===== src/rtl/btn_pkg.sv =====
// btn_pkg: FSM state encoding and default 50 MHz timing constants for btn_event
package btn_pkg;
  typedef enum logic [1:0] {IDLE, HOLD, LONG} state_t;
  localparam int DEF_LONG_CYCLES   = 50_000_000;
  localparam int DEF_REPEAT_PERIOD = 10_000_000;
endpackage


===== src/rtl/btn_event_if.sv =====
// btn_event_if: button level in (btn_state), registered event pulses and held level out
interface btn_event_if;
  logic btn_state, press_pulse, release_pulse, short_press, long_press, repeat_pulse, held;
  modport master (
    output btn_state,
    input  press_pulse, release_pulse, short_press, long_press, repeat_pulse, held
  );
  modport slave (
    input  btn_state,
    output press_pulse, release_pulse, short_press, long_press, repeat_pulse, held
  );
endinterface


===== src/rtl/btn_event.sv =====
// btn_event: turns a clean button level into press/release/short/long/repeat events
// Ports: clk, rst_n (sync, active low); b (slave): btn_state in, registered pulses and held out
module btn_event import btn_pkg::*; #(
  parameter int LONG_CYCLES   = DEF_LONG_CYCLES,
  parameter int REPEAT_PERIOD = DEF_REPEAT_PERIOD,
  parameter int REPEAT_EN     = 1
) (
  input logic        clk,
  input logic        rst_n,
  btn_event_if.slave b
);
  localparam int HW = $clog2(LONG_CYCLES + 1);
  localparam int RW = $clog2(REPEAT_PERIOD + 1);
  localparam logic [HW-1:0] HOLD_LAST = HW'(LONG_CYCLES - 1);
  localparam logic [RW-1:0] REP_LAST  = RW'(REPEAT_PERIOD - 1);
  state_t        state_q;
  logic          btn_q;
  logic [HW-1:0] hold_q;
  logic [RW-1:0] rep_q;
  logic          rise, fall;
  assign rise = b.btn_state & ~btn_q;
  assign fall = ~b.btn_state & btn_q;
  // btn_q resets high so a button held through reset must be seen released before it counts as a press.
  // A release in IDLE is not part of any sequence, so it emits nothing.
  always_ff @(posedge clk) begin
    if (!rst_n) begin
      state_q         <= IDLE;
      btn_q           <= 1'b1;
      hold_q          <= '0;
      rep_q           <= '0;
      b.press_pulse   <= 1'b0;
      b.release_pulse <= 1'b0;
      b.short_press   <= 1'b0;
      b.long_press    <= 1'b0;
      b.repeat_pulse  <= 1'b0;
      b.held          <= 1'b0;
    end else begin
      btn_q           <= b.btn_state;
      b.press_pulse   <= 1'b0;
      b.release_pulse <= 1'b0;
      b.short_press   <= 1'b0;
      b.long_press    <= 1'b0;
      b.repeat_pulse  <= 1'b0;
      case (state_q)
        IDLE: if (rise) begin
          state_q       <= HOLD;
          hold_q        <= '0;
          b.press_pulse <= 1'b1;
          b.held        <= 1'b1;
        end
        HOLD: if (fall) begin
          state_q         <= IDLE;
          b.release_pulse <= 1'b1;
          b.short_press   <= 1'b1;
          b.held          <= 1'b0;
        end else if (hold_q == HOLD_LAST) begin
          state_q      <= LONG;
          rep_q        <= '0;
          b.long_press <= 1'b1;
        end else begin
          hold_q <= hold_q + 1'b1;
        end
        LONG: if (fall) begin
          state_q         <= IDLE;
          b.release_pulse <= 1'b1;
          b.held          <= 1'b0;
        end else if (REPEAT_EN != 0) begin
          if (rep_q == REP_LAST) begin
            rep_q          <= '0;
            b.repeat_pulse <= 1'b1;
          end else begin
            rep_q <= rep_q + 1'b1;
          end
        end
        default: state_q <= IDLE;
      endcase
    end
  end
endmodule


===== src/flat_wrapper.sv =====
// flat-port wrapper written by rule: the top's interface ports become plain ports
module btn_event_flat import btn_pkg::*;
#(
  parameter int LONG_CYCLES   = DEF_LONG_CYCLES,
  parameter int REPEAT_PERIOD = DEF_REPEAT_PERIOD,
  parameter int REPEAT_EN     = 1
)
  (clk, rst_n, b_btn_state, b_press_pulse, b_release_pulse, b_short_press, b_long_press, b_repeat_pulse, b_held);
  btn_event_if b_i ();
  input logic clk;
  input logic rst_n;
  input wire logic [$bits(b_i.btn_state)-1:0] b_btn_state;
  output wire logic [$bits(b_i.press_pulse)-1:0] b_press_pulse;
  output wire logic [$bits(b_i.release_pulse)-1:0] b_release_pulse;
  output wire logic [$bits(b_i.short_press)-1:0] b_short_press;
  output wire logic [$bits(b_i.long_press)-1:0] b_long_press;
  output wire logic [$bits(b_i.repeat_pulse)-1:0] b_repeat_pulse;
  output wire logic [$bits(b_i.held)-1:0] b_held;
  assign b_i.btn_state = b_btn_state;
  assign b_press_pulse = b_i.press_pulse;
  assign b_release_pulse = b_i.release_pulse;
  assign b_short_press = b_i.short_press;
  assign b_long_press = b_i.long_press;
  assign b_repeat_pulse = b_i.repeat_pulse;
  assign b_held = b_i.held;
  btn_event #(.LONG_CYCLES(LONG_CYCLES), .REPEAT_PERIOD(REPEAT_PERIOD), .REPEAT_EN(REPEAT_EN)) u_core (.clk(clk), .rst_n(rst_n), .b(b_i));
endmodule

===== config.mk =====
export PLATFORM = ihp-sg13g2
export DESIGN_NAME = btn_event_flat
export DESIGN_NICKNAME = d
export VERILOG_FILES = /design/src/rtl/btn_pkg.sv /design/src/rtl/btn_event_if.sv /design/src/rtl/btn_event.sv /design/src/flat_wrapper.sv
export SDC_FILE = /design/constraint.sdc
export NUM_CORES = 1
export LEC_CHECK = 0
export BUFFER_PORTS_ARGS = -buffer_cell sg13g2_buf_2
export CORE_UTILIZATION = 60
export CTS_BUF_LIST = sg13g2_buf_2
export CTS_CLUSTER_DIAMETER = 200
export CTS_CLUSTER_SIZE = 6
export DETAILED_ROUTE_END_ITERATION = 8
export PLACE_DENSITY = 0.87
export SYNTH_ARGS = -nofsm -noshare
export SYNTH_HDL_FRONTEND = slang
export SYNTH_SLANG_ARGS = --single-unit

===== constraint.sdc =====
create_clock -name clk -period 1.5 [get_ports clk]
set_input_delay 0.3 -clock clk [delete_from_list [all_inputs] [get_ports clk]]
set_output_delay 0.3 -clock clk [all_outputs]
set_load 0.005 [all_outputs]

# ---- Word level (Yosys, flattened, before mapping)
# Index checks and enable logic that the tools add are counted.
dict set report word_totals {
  romBits 0
  reg_bits 59
  ramBits 0
  latchBits 0
  in_bits 3
  memories 0
  wordCells 66
}
dict set report op_classes {
  bitwise 7
  n_addsub 2
  n_lt_le_gt_ge 0
  div_mod_pow 0
  n_eq_ne 12
  muxes 21
  mul 0
  shifts 0
  reduce_logical 14
}
# op n
set ops {}
lappend ops {{24-bit two-way mux} 4}
lappend ops {{26-bit two-way mux} 3}
lappend ops {{26-bit case mux with 2 select lines} 1}
lappend ops {{24-bit case mux with 2 select lines} 1}
lappend ops {{26-bit by 1-bit adder with 26-bit output (second input constant)} 1}
lappend ops {{26-bit equality test (second input constant)} 1}
lappend ops {{24-bit by 1-bit adder with 24-bit output (second input constant)} 1}
lappend ops {{24-bit equality test (second input constant)} 1}
lappend ops {{2-bit two-way mux} 4}
lappend ops {{2-bit by 1-bit != test with 1-bit output (second input constant)} 4}
lappend ops {{4-bit AND reduction} 2}
lappend ops {{1-bit two-way mux} 6}
lappend ops {{2-bit != test (second input constant)} 3}
lappend ops {{2-bit case mux with 3 select lines} 1}
lappend ops {{2-bit AND reduction} 3}
lappend ops {{3-bit AND reduction} 2}
lappend ops {{2-bit nonzero test} 3}
lappend ops {{3-bit OR reduction} 2}
lappend ops {{1-bit NOT} 5}
lappend ops {{3-bit by 1-bit != test with 1-bit output (second input constant)} 1}
lappend ops {{1-bit bitwise AND} 2}
lappend ops {{2-bit by 1-bit equality test with 1-bit output (second input constant)} 1}
lappend ops {{2-bit equality test (second input constant)} 1}
lappend ops {{2-bit zero test} 1}
lappend ops {{2 further kinds} 2}

# ---- Longest topological paths before layout
# Gate-level depths: netlist of run 1.
dict set report depth {
  depth_word 4
  depth_mapped 9
  depth_no_buf 6
}

# ---- Least setup slack after synthesis of run 1
# Ideal clock, no wire load.
dict set report synth_path {
  path_kind {flip-flop to flip-flop}
  from {reg u_core.hold_q[7]}
  to {reg u_core.hold_q[20]}
  t_arrival_ns 1.260
  stages_incl_launch_ff 10
  setup_slack_ns 0.113
  synth_period_minus_slack_ns 1.387
  setup_time_ns 0.126
  cell_sequence {dfrbpq_1 -> or4_1 -> nor4_2 -> nand4_1 -> buf_2 -> a22oi_1 -> buf_2 -> buf_4 -> o21ai_1 -> a21oi_1}
}
dict set report synth_between {
  elab_chain_cells 4
  elab_cells_between_ends 7
  classes_between {add/sub: 1; eq/ne: 2; mux: 3; reduce/logical: 1}
}
# element line_no
set synth_lines {}
lappend synth_lines {{from (decl)} btn_event.sv:18} ;# logic [HW-1:0] hold_q;
lappend synth_lines {{from (signal assigned)} btn_event.sv:61} ;# hold_q <= hold_q + 1'b1;
lappend synth_lines {{26-bit by 1-bit adder with 26-bit output} btn_event.sv:61}
lappend synth_lines {{26-bit two-way mux} btn_event.sv:56} ;# end else if (hold_q == HOLD_LAST) begin
lappend synth_lines {{26-bit two-way mux} btn_event.sv:51} ;# HOLD: if (fall) begin
lappend synth_lines {{26-bit case mux with 2 select lines} btn_event.sv:44} ;# case (state_q)
# Parallel ways exist; a longest one is shown, timed or not. The select of a mux whose other input is x is not followed.
# A chain may end at the register's enable or synchronous reset.

# ---- Worst setup path after layout of run 1
dict set report layout_path {
  from {reg u_core.hold_q[10]}
  to {reg u_core.rep_q[22]}
}
dict set report layout_between {
  elab_chain_cells 3
}
# element line_no
set layout_lines {}
lappend layout_lines {{26-bit equality test} btn_event.sv:56}
lappend layout_lines {{2-bit by 1-bit != test with 1-bit output (no line)} n/a}
lappend layout_lines {{4-bit AND reduction (no line)} n/a}
lappend layout_lines {{to (signal assigned)} btn_event.sv:72} ;# rep_q <= rep_q + 1'b1;
lappend layout_lines {{to (decl)} btn_event.sv:19} ;# logic [RW-1:0] rep_q;
# No other way between the ends.

==> run metrics, run 1 <==
status finished with violations; failing checks fanout limit, setup timing; commonest non-fill, non-tap cell in the layout buf_1; Avg Synthesized Cell Area 15.6 um^2; post-detail-place hpwl 8.77 mm; Die Y between 100 and 150 um; Sink Count 59; fin nets between 500 and 600; vias in the first global route 3173; clock buffer depth 2; gr usage total 8.91%; CORE AREA roughly 9900 um^2; DR vias 3265; Final Hold Vio Count 0; worst vdd ir ~7 mV; P per Cell Area around 390 nW/um^2; worst endpoint required time 1.70 ns; drt via density 6.02; Tot Pwr 0.00282 W; Clk Latency, worst-skew pair ~0.32 ns; share of the clock period used by the worst path 102%; die footprint around 18000 um^2; gr ovfl total 0; Switch Pwr 0.000436 W; Tapcells 0; Flop pwr share 75.7%; IO buf count 8; Die X ~140 um; Crit path max-delay family simple AND/OR/NAND/NOR gates; element type at the critical path end flop; Synth Instances about 390; RSZ-0062 raised after global routing yes; kind of critical path flop to flop; Critical Path Start u_core.hold_q[10]; Synth cell types 32; Slew HR a little under nine tenths; clock skew around 0.016 ns; Worst R2R Path Depth 7; Synth-to-Final Area Change 19.3%; CP Cell Sequence or4_1, nor4_2, buf_1, and4_1, o21ai_1, nor2_1, mux2_1; max-slew violations 0; final setup fails 2; top sig layer Metal5; R2R Setup Slk -0.02 ns; CTS tree built; H-tree Lvls 4; sequential cell area fraction in the yosys report a little under half; R2R Path End u_core.rep_q[22]; switching share of power about 15%; initial core utilization about three fifths; post-route minimum period ~1.5 ns; n_diodes 0; wire per inst about 22 um; WL Metal2 6.10 mm; hold_ws just under 0.2 ns; final-layout fill cell count ~470; Metal4 WL around 760 um; most frequent cells in the layout buf_1 (60), tiehi (59), dfrbpq_1 (56); internal power between 0.002 and 0.0025 W; slowest CP cell or4_1; Worst Tran Pin Value between 0.3 and 0.4 ns; root buffer cell buf_2; Worst path depth 7; Initial DRT Pass Iterations 4; Max Fclk ~660 MHz; Startpoint Class flop; clock power share between 20% and 30%; Hold Path Class primary input to flop; Synth Warn # 1; CP Max Fanout 5; Yosys reg bits between 50 and 60; Initial DRC Count around 360; max-fanout violation count 1; RD Place Congestion about 0.47; total CTS buffers 17; FP Rows 26; share of cells above drive strength 1 roughly a tenth; DRC errors left 0; synthesized area 6100 um^2; CTS clk-pin slew, worst paths approximately 0.070 ns; Slowest Stage Delay on Critical Path around 0.22 ns; WL Metal3 ~4.8 mm; WP buf/inv 1; Max-cap violations 0; first-pass GRT wire length between 15 and 20 mm; top_reg_cell synth dfrbpq_1; Gate power share approximately 3.5%; Leakage roughly 180 nW; Routed Wire Length 11.7 mm; largest net degree at the start of global routing 17; I/O pin cnt 9; DRT antenna net count 0; Arr. time, crit path ~1.7 ns; initial antenna violation count 0; final worst slack -0.0237 ns; RR Startpoint u_core.hold_q[10]; crit path capture u_core.rep_q[22]
-- synthesized netlist by cell type, drive strengths merged (3+ instances only) --
cell	n	area [um^2]
and2	9	81.6
a21oi	32	296
inv	20	109
nor2b	7	63.5
nand2b	7	63.5
a21o	3	38.1
a22oi	3	32.5
nor4	11	152
nand4	18	196
xnor2	8	116
nand3b	4	50.8
and3	5	63.5
mux2	7	127
buf	13	109
or4	6	87.1
nor2	45	327
nor3	18	171
or3	9	114
and4	9	131
xor2	7	102
o21ai	31	281
nand2	33	240
nand3	23	209
dfrbpq	59	2890
-- layout make-up --
type / instances / area, um^2 / area share (%)
clock buffer: 17 / 154 / 2.12
clock inverter: 5 / 27.2 / 0.374
inverter: 20 / 109 / 1.49
multi-input combinational: 299 / 3000 / 41.2
sequential: 59 / 2900 / 39.8
tie: 59 / 428 / 5.88
timing repair buffer: 83 / 666 / 9.14
-- power by group through the flow --
stage / sequential (W) / clock, W / combinational [W]
2_1_floorplan: 0.00216 / 0 / 0.0000587
3_3_place_gp: 0.00216 / 0 / 0.0000854
3_5_place_dp: 0.00216 / 0 / 0.0000882
4_1_cts: 0.00213 / 0.000597 / 0.0000885
5_1_grt: 0.00213 / 0.000673 / 0.000109
6_report: 0.00213 / 0.000588 / 0.0000979
-- worst min path at each step --
stage                     slack [ns]                to  cells past startpoint              from
after floorplan                 0.29   u_core.rep_q[6]                      2   u_core.rep_q[6]
after global placement          0.31  u_core.rep_q[23]                      2  u_core.rep_q[23]
after detailed placement        0.31   u_core.rep_q[6]                      2   u_core.rep_q[6]
after CTS                       0.19      u_core.btn_q                      2             rst_n
after global routing            0.16      u_core.btn_q                      2             rst_n
final                           0.20      u_core.btn_q                      2             rst_n
-- what timing repair did --
item                                    4_1_cts  5_1_grt
pin swaps                                     2       11
hold buffers                                  0        0
gates resized for setup                       2       13
setup buffers                                 1       14
endpoints found under the setup margin        6       28
-- logic make-up after synthesis --
group,after synthesis,synth area share (%)
AND/OR/NAND/NOR,206,32.2
AO/OA/AOI/OAI,71,11.1
flip-flops,59,47.4
buffers and inverters,33,3.57
XOR/XNOR,15,3.57
multiplexers,7,2.08
other,1,0.119
-- sequential cells by signal, summed over array words and instances (netlist names) --
name / count
u_core.hold_q: 26
u_core.rep_q: 24
u_core.state_q: 2
u_core.b.held: 1
u_core.b.long_press: 1
u_core.b.press_pulse: 1
u_core.b.release_pulse: 1
u_core.b.repeat_pulse: 1
u_core.b.short_press: 1
u_core.btn_q: 1
-- worst register-to-register path: cells and delay by family (launching register included) --
kind | cells | stage delay, ns
compound gates | 1 | 0.21
buf+inv | 1 | 0.12
flops | 1 | 0.19
mux | 1 | 0.18
simple gates | 4 | 0.71
-- metrics by stage --
step	util [%]	cell area (um^2)	TNS [ns]	setup slack (ns)	instances
after floorplan	-	6520	0	0.113	450
after global placement	70.3	6930	0	0.0112	505
after detailed placement	70.3	6930	-0.0802	-0.0376	505
after CTS	72.4	7140	-0.0109	-0.0109	528
after global routing	73.9	7280	-0.559	-0.0717	542
final	73.9	7280	-0.0455	-0.0237	542
-- layer usage --
layer	global-route usage (%)	vias up
Metal4	0.460	2
Metal1	-	1678
Metal5	0	-
Metal2	23.3	1439
Metal3	13.1	146
No activity file was read; power rests on OpenSTA's default activity.
==> run 2, diff against run 1 <==
==> constraint.sdc (replaced) <==
create_clock -name clk -period 1.5 [get_ports clk]
set_input_delay 0.225 -clock clk [delete_from_list [all_inputs] [get_ports clk]]
set_output_delay 0.225 -clock clk [all_outputs]
set_load 0.005 [all_outputs]
==> run 2 against run 1 <==
  * The flow still finishes with violations (fanout limit, setup timing)
  * Fmax decreased by 0.84%
  * Final area increased by 0.97%
  * Count of clock-buffer cells in the layout unchanged
  * First-iteration DRC count decreased by 2.8%
  * Global-route usage decreased by 0.24 points
  * Critical path depth increased by 1
  * Via count increased by 4.6%
  * Sequential share of layout area decreased by 0.38 points
  * Flip-flop and latch count unchanged
  * Highest routed layer unchanged
  * Clock skew decreased by 0.0030 ns
  * Wire length decreased by 1.2%
  * Utilization increased by 0.72 points
==> run metrics, run 2 (synthesis gave the netlist of run 1 again) <==
final worst slack -0.0366 ns (was -0.0237 ns); drt via density 6.28 (was 6.02); kind of critical path flop to flop (unchanged); I/O pin cnt 9 (unchanged); Clk Latency, worst-skew pair 0.33 ns (was 0.32 ns); H-tree Lvls 4 (unchanged); Tapcells 0 (unchanged); initial antenna violation count 0 (unchanged); CP Max Fanout 5 (unchanged); Worst R2R Path Depth 8 (was 7); Hold-fix buffers, CTS 0 (unchanged); final setup fails 17 (was 2); CORE AREA 9860 um^2 (unchanged); max-fanout violation count 1 (unchanged); Slew HR 90.1% (was 85.5%); P per Cell Area 383 nW/um^2 (was 387 nW/um^2); DR vias 3416 (was 3265); hold_ws 0.140 ns (was 0.197 ns); FP Rows 26 (unchanged); Max-cap violations 0 (unchanged); status finished with violations (unchanged); Initial DRT Pass Iterations 5 (was 4); root buffer cell buf_2 (unchanged); Die Y 136 um (unchanged); share of the clock period used by the worst path 102% (about the same); die footprint 18500 um^2 (unchanged); first-pass GRT wire length 18.2 mm (was 18.7 mm); largest net degree at the start of global routing 17 (unchanged); Die X 136 um (unchanged); Arr. time, crit path 1.74 ns (was 1.72 ns); RD Place Congestion 0.453 (was 0.473); post-detail-place hpwl 8.29 mm (was 8.77 mm); element type at the critical path end flop (unchanged); top flop regs u_core.hold_q (26), u_core.rep_q (24), u_core.state_q (2) (unchanged); worst endpoint required time 1.71 ns (was 1.70 ns); Leakage 188 nW (was 185 nW); CTS tree built (unchanged); CTS clk-pin slew, worst paths 0.06 ns (was 0.07 ns); max-slew violations 0 (unchanged); Startpoint Class flop (unchanged); vias in the first global route 3153 (was 3173); Final Hold Vio Count 0 (unchanged); worst vdd ir 4.36 mV (was 6.97 mV); IO buf count 8 (unchanged); Biggest register u_core.hold_q (unchanged); max FFs per register 26 (unchanged); wire per inst 21.2 um (was 21.6 um); Max Fclk 651 MHz (was 656 MHz); most frequent cells in the layout buf_1 (62), tiehi (59), dfrbpq_1 (56) (was buf_1 (60), tiehi (59), dfrbpq_1 (56)); Synth-to-Final Area Change 20.5% (was 19.3%); clock buffer depth 2 (unchanged); initial core utilization 61.9% (unchanged); post-route minimum period 1.54 ns (was 1.52 ns); placed insts 502 (was 505); clock skew 0.0131 ns (was 0.0161 ns); gr ovfl total 0 (unchanged); total CTS buffers 17 (unchanged); DRC errors left 0 (unchanged); n_diodes 0 (unchanged); share of cells above drive strength 1 10.1% (was 9.41%); fin nets 544 (was 542); gr usage total 8.67% (was 8.91%); Sink Count 59 (unchanged); DRT antenna net count 0 (unchanged); commonest non-fill, non-tap cell in the layout buf_1 (unchanged); RSZ-0062 raised after global routing yes (unchanged); Worst Tran Pin Value 0.249 ns (was 0.363 ns); Hold Path Class primary input to flop (unchanged); Worst Hold Depth 3 (was 2); Routed Wire Length 11.5 mm (was 11.7 mm); failing checks fanout limit, setup timing (unchanged); Non-Filler Instances 544 (was 542); Initial DRC Count 349 (was 359)
run 2: path summary, 6_finish.rpt:
path,end,start,slack (ns)
max reg2reg,u_core.rep_q[3],u_core.hold_q[13],-0.04
min reg2reg,u_core.hold_q[4],u_core.hold_q[4],0.33
min,u_core.btn_q,b_btn_state,0.14
max,u_core.rep_q[3],u_core.hold_q[13],-0.04
run 2: final cells by class:
| class | count | area, um^2 |
|---|---|---|
| inverter | 20 | 109 |
| sequential | 59 | 2900 |
| fill | 441 | 2510 |
| tie | 59 | 428 |
| clock buffer | 17 | 154 |
| multi-input combinational | 299 | 3020 |
| clock inverter | 5 | 27.2 |
| timing repair buffer | 85 | 724 |
run 2: where the power goes:
group	internal (W)	switching, W
Sequential	0.00213	0.00000472
Clock	0.000229	0.000361
Combinational	0.0000251	0.0000720
run 2: what timing repair did:
item                                    in CTS  in global routing
setup buffers                                3                 18
gates resized for setup                      2                 23
pin swaps                                    1                 15
endpoints found under the setup margin       7                 32
cloned                                       0                  0
run 2: per-layer routing:
layer / track usage (%) / wire, um
Metal2: 22.2 / 5790
Metal3: 13.3 / 4850
Metal4: 0.205 / 808
Metal5: 0 / 89
run 2: worst max-delay path, cell delays in order, from the launching register on:
cell	delay, ns
dfrbpq_1	0.19
nand3_1	0.16
nor4_2	0.23
nand4_1	0.18
buf_2	0.13
a21oi_2	0.14
buf_1	0.11
nand4_1	0.12
mux2_1	0.16
run 2: stage by stage:
step                      power, W  cell area (um^2)  setup WS (ns)  utilization (%)  TNS [ns]
final                      0.00282              7350        -0.0366             74.6    -0.187
after global routing       0.00291              7350         -0.164             74.6     -3.46
after CTS                  0.00282              7120        0.00182             72.2         0
after detailed placement   0.00225              6910        -0.0443             70.1   -0.0973
after global placement     0.00225              6910         0.0204             70.1         0
after floorplan            0.00222              6520          0.113                -         0
==> run 3, diff against run 2 <==
Settings changed: ABC_AREA from default to 1.
==> run 3 against run 2 <==
  * The run still ends with fanout limit, setup timing unresolved
  * Register-to-register slack got worse by 0.04 ns
  * Critical path depth increased by 2
  * Wire length decreased by 12%
  * Count of clock-buffer cells in the layout unchanged
  * Via count decreased by 15%
  * Global-route usage decreased by 1.1 points
  * Synthesized cell count decreased by 4.3%
  * Final area decreased by 7.0%
  * Die area decreased by 7.7%
  * Hold slack got worse by 0.082 ns
==> run metrics, run 3 <==
status finished with violations (unchanged); failing checks fanout limit, setup timing (unchanged); R2R Path End u_core.hold_q[15] (was u_core.rep_q[3]); H-tree Lvls 4 (unchanged); Avg Synthesized Cell Area 14.6 um^2 (was 15.6 um^2); post-detail-place hpwl 6.83 mm (was 8.29 mm); total CTS buffers 17 (unchanged); area of the multi-input gates 2410 um^2 (was 3020 um^2); top_reg_cell synth dfrbpq_1 (unchanged); CTS tree built (unchanged); Initial DRT Pass Iterations 5 (unchanged); gr ovfl total 0 (unchanged); n_diodes 0 (unchanged); DRT antenna net count 0 (unchanged); final worst slack -0.0750 ns (was -0.0366 ns); max FFs per register 26 (unchanged); max-slew violations 0 (unchanged); simple-gate portion of the synthesized area 32.6% (was 32.2%); DRC errors left 0 (unchanged); root buffer cell buf_2 (unchanged); Leakage 148 nW (was 188 nW); synthesized area 5470 um^2 (was 6100 um^2); Synth Warn # 1 (unchanged); Max-cap violations 0 (unchanged); P per Cell Area 416 nW/um^2 (was 383 nW/um^2); Final Hold Vio Count 0 (unchanged); post-synthesis mux area share 0% (was 2.08%); Seq. cell area 2900 um^2 (about the same); largest net degree at the start of global routing 17 (unchanged); CP Max Fanout 4 (was 5); vias in the first global route 2703 (was 3153); Slew HR 90.9% (was 90.1%); Synth cell types 26 (was 32); Biggest register u_core.hold_q (unchanged); Startpoint Class flop (unchanged); first-pass GRT wire length 14.9 mm (was 18.2 mm); drt via density 5.69 (was 6.28); top-area cell type share of the netlist area 52.8% (was 47.4%); fin nets 511 (was 544); DP Area 6090 um^2 (was 6910 um^2); Clk Latency, worst-skew pair 0.32 ns (was 0.33 ns); largest family of logic cells by synthesized area simple AND/OR/NAND/NOR gates (unchanged); initial antenna violation count 0 (unchanged); Hold Path Origin b_btn_state (unchanged); commonest non-fill, non-tap cell in the layout tiehi (was buf_1); gr usage total 7.61% (was 8.67%); sequential cell area fraction in the yosys report 52.8% (was 47.4%); top flop regs u_core.hold_q (26), u_core.rep_q (24), u_core.state_q (2) (unchanged); share of cells above drive strength 1 20.4% (was 10.1%); Die X 131 um (was 136 um); Yosys top cell by area dfrbpq_1 (unchanged); synth cell count leaders nor2_1 (65), dfrbpq_1 (59), inv_1 (53), nand2_1 (53), nor3_1 (32) (was dfrbpq_1 (59), nor2_1 (45), nand2_1 (33)); RR Startpoint u_core.hold_q[1] (was u_core.hold_q[13]); Tot Pwr 0.00284 W (was 0.00282 W); pre-CTS WS -0.0935 ns (was -0.0443 ns); element type at the critical path end flop (unchanged); Worst Tran Pin Value 0.229 ns (was 0.249 ns); Synth-to-Final Area Change 25.0% (was 20.5%); Worst Hold Depth 2 (was 3); most frequent cells in the layout tiehi (59), inv_1 (55), dfrbpq_1 (54) (was buf_1 (62), tiehi (59), dfrbpq_1 (56)); Post-Route Utilization 79.3% (was 74.6%); final-layout fill cell count 338 (was 441); RD Place Congestion 0.470 (was 0.453); post-route minimum period 1.57 ns (was 1.54 ns); Hold Path Class primary input to flop (unchanged); wire per inst 19.9 um (was 21.2 um); RSZ-0062 raised after global routing yes (unchanged); DR vias 2909 (was 3416); IO buf count 8 (unchanged); CTS clk-pin slew, worst paths 0.06 ns (about the same); Max Fclk 635 MHz (was 651 MHz); Synth Instances 375 (was 392); die footprint 17000 um^2 (was 18500 um^2); I/O pin cnt 9 (unchanged); post-route cell area 6840 um^2 (was 7350 um^2); worst vdd ir 5.96 mV (was 4.36 mV); Die Y 131 um (was 136 um); final setup fails 1 (was 17); Routed Wire Length 10.1 mm (was 11.5 mm); max-fanout violation count 1 (unchanged); share of the clock period used by the worst path 105% (was 102%); Sink Count 59 (unchanged); FP Rows 24 (was 26); Arr. time, crit path 1.74 ns (about the same); post-synthesis compound-gate area fraction 7.42% (was 11.1%); xor/xnor share of the synthesized area 0% (was 3.57%); Setup TNS Final -0.0750 ns (was -0.187 ns); kind of critical path flop to flop (unchanged); R2R Setup Slk -0.07 ns (was -0.04 ns); Yosys reg bits 59 (unchanged); Min-Delay Endpoint u_core.b.short_press (was u_core.btn_q); worst endpoint required time 1.67 ns (was 1.71 ns); initial core utilization 63.5% (was 61.9%); Tapcells 0 (unchanged); clock buffer depth 2 (unchanged); Worst R2R Path Depth 10 (was 8); most common cell in the netlist nor2_1 (was dfrbpq_1); CORE AREA 8620 um^2 (was 9860 um^2); Initial DRC Count 189 (was 349); clock skew 0.0109 ns (was 0.0131 ns); largest cells by area after synthesis dfrbpq_1 (53%), nor2_1 (8.6%), nand2_1 (7.0%) (was dfrbpq_1 (47%), nor2_1 (5.4%), a21oi_1 (4.6%))
==> run 3: metal layers <==
layer	global-route usage, %	routed length (um)
Metal5	0	24
Metal4	0.110	646
Metal3	11.3	4100
Metal2	20.2	5370
==> run 3: where the power goes <==
group,total (W),internal [W],switching [W]
Clock,0.000586,0.000229,0.000357
Sequential,0.00213,0.00212,0.00000262
Combinational,0.000131,0.0000477,0.0000836
==> run 3: cells by family (layout without fill, tap and decap cells) <==
group,after synthesis,after routing
buffers and inverters,62,140
AO/OA/AOI/OAI,40,40
other,1,59
AND/OR/NAND/NOR,213,213
flip-flops,59,59
==> run 3: through the flow <==
| step | hold WS, ns | instances |
|---|---|---|
| 5_1_grt | 0.00940 | 511 |
| 4_1_cts | 0.0363 | 482 |
| 3_3_place_gp | 0.291 | 460 |
| 6_report | 0.0586 | 511 |
| 2_1_floorplan | 0.271 | 433 |
| 3_5_place_dp | 0.301 | 460 |
==> run 3: layout make-up <==
class                           count  area share [%]
Clock buffer                       17            2.25
Sequential cell                    59            42.4
Clock inverter                      5           0.398
Inverter                           55            4.62
Timing Repair Buffer               63            8.83
Multi-Input combinational cell    253            35.3
Tie cell                           59            6.26
==> run 3: timing repair <==
action / in CTS / in global routing
setup buffers: 0 / 29
pin swaps: 1 / 23
gates resized for setup: 4 / 71
setup endpoints to repair: 34 / 45
endpoints found under the hold margin: 0 / 0
hold buffers: 0 / 0
==> run 3: how the worst max path moves through the flow <==
| stage | startpoint | to | slack [ns] | depth (start not counted) |
|---|---|---|---|---|
| after floorplan | u_core.hold_q[0] | u_core.hold_q[9] | 0.15 | 10 |
| after global placement | u_core.hold_q[1] | u_core.hold_q[25] | 0.007 | 11 |
| after detailed placement | u_core.hold_q[1] | u_core.hold_q[25] | -0.09 | 11 |
| after CTS | u_core.hold_q[1] | u_core.rep_q[22] | 0.006 | 11 |
| after global routing | u_core.hold_q[0] | u_core.hold_q[15] | -0.18 | 10 |
| final | u_core.hold_q[1] | u_core.hold_q[15] | -0.07 | 10 |
==> run 3: critical path, cell delays in order (launching register included) <==
cell and delay (ns):
dfrbpq_2 0.20, nand3_1 0.16, nor2_2 0.10, nand4_1 0.10
buf_2 0.11, nor3_2 0.11, nand3_1 0.11, buf_1 0.09
nor3_2 0.16, nand3_1 0.15, a21oi_1 0.15
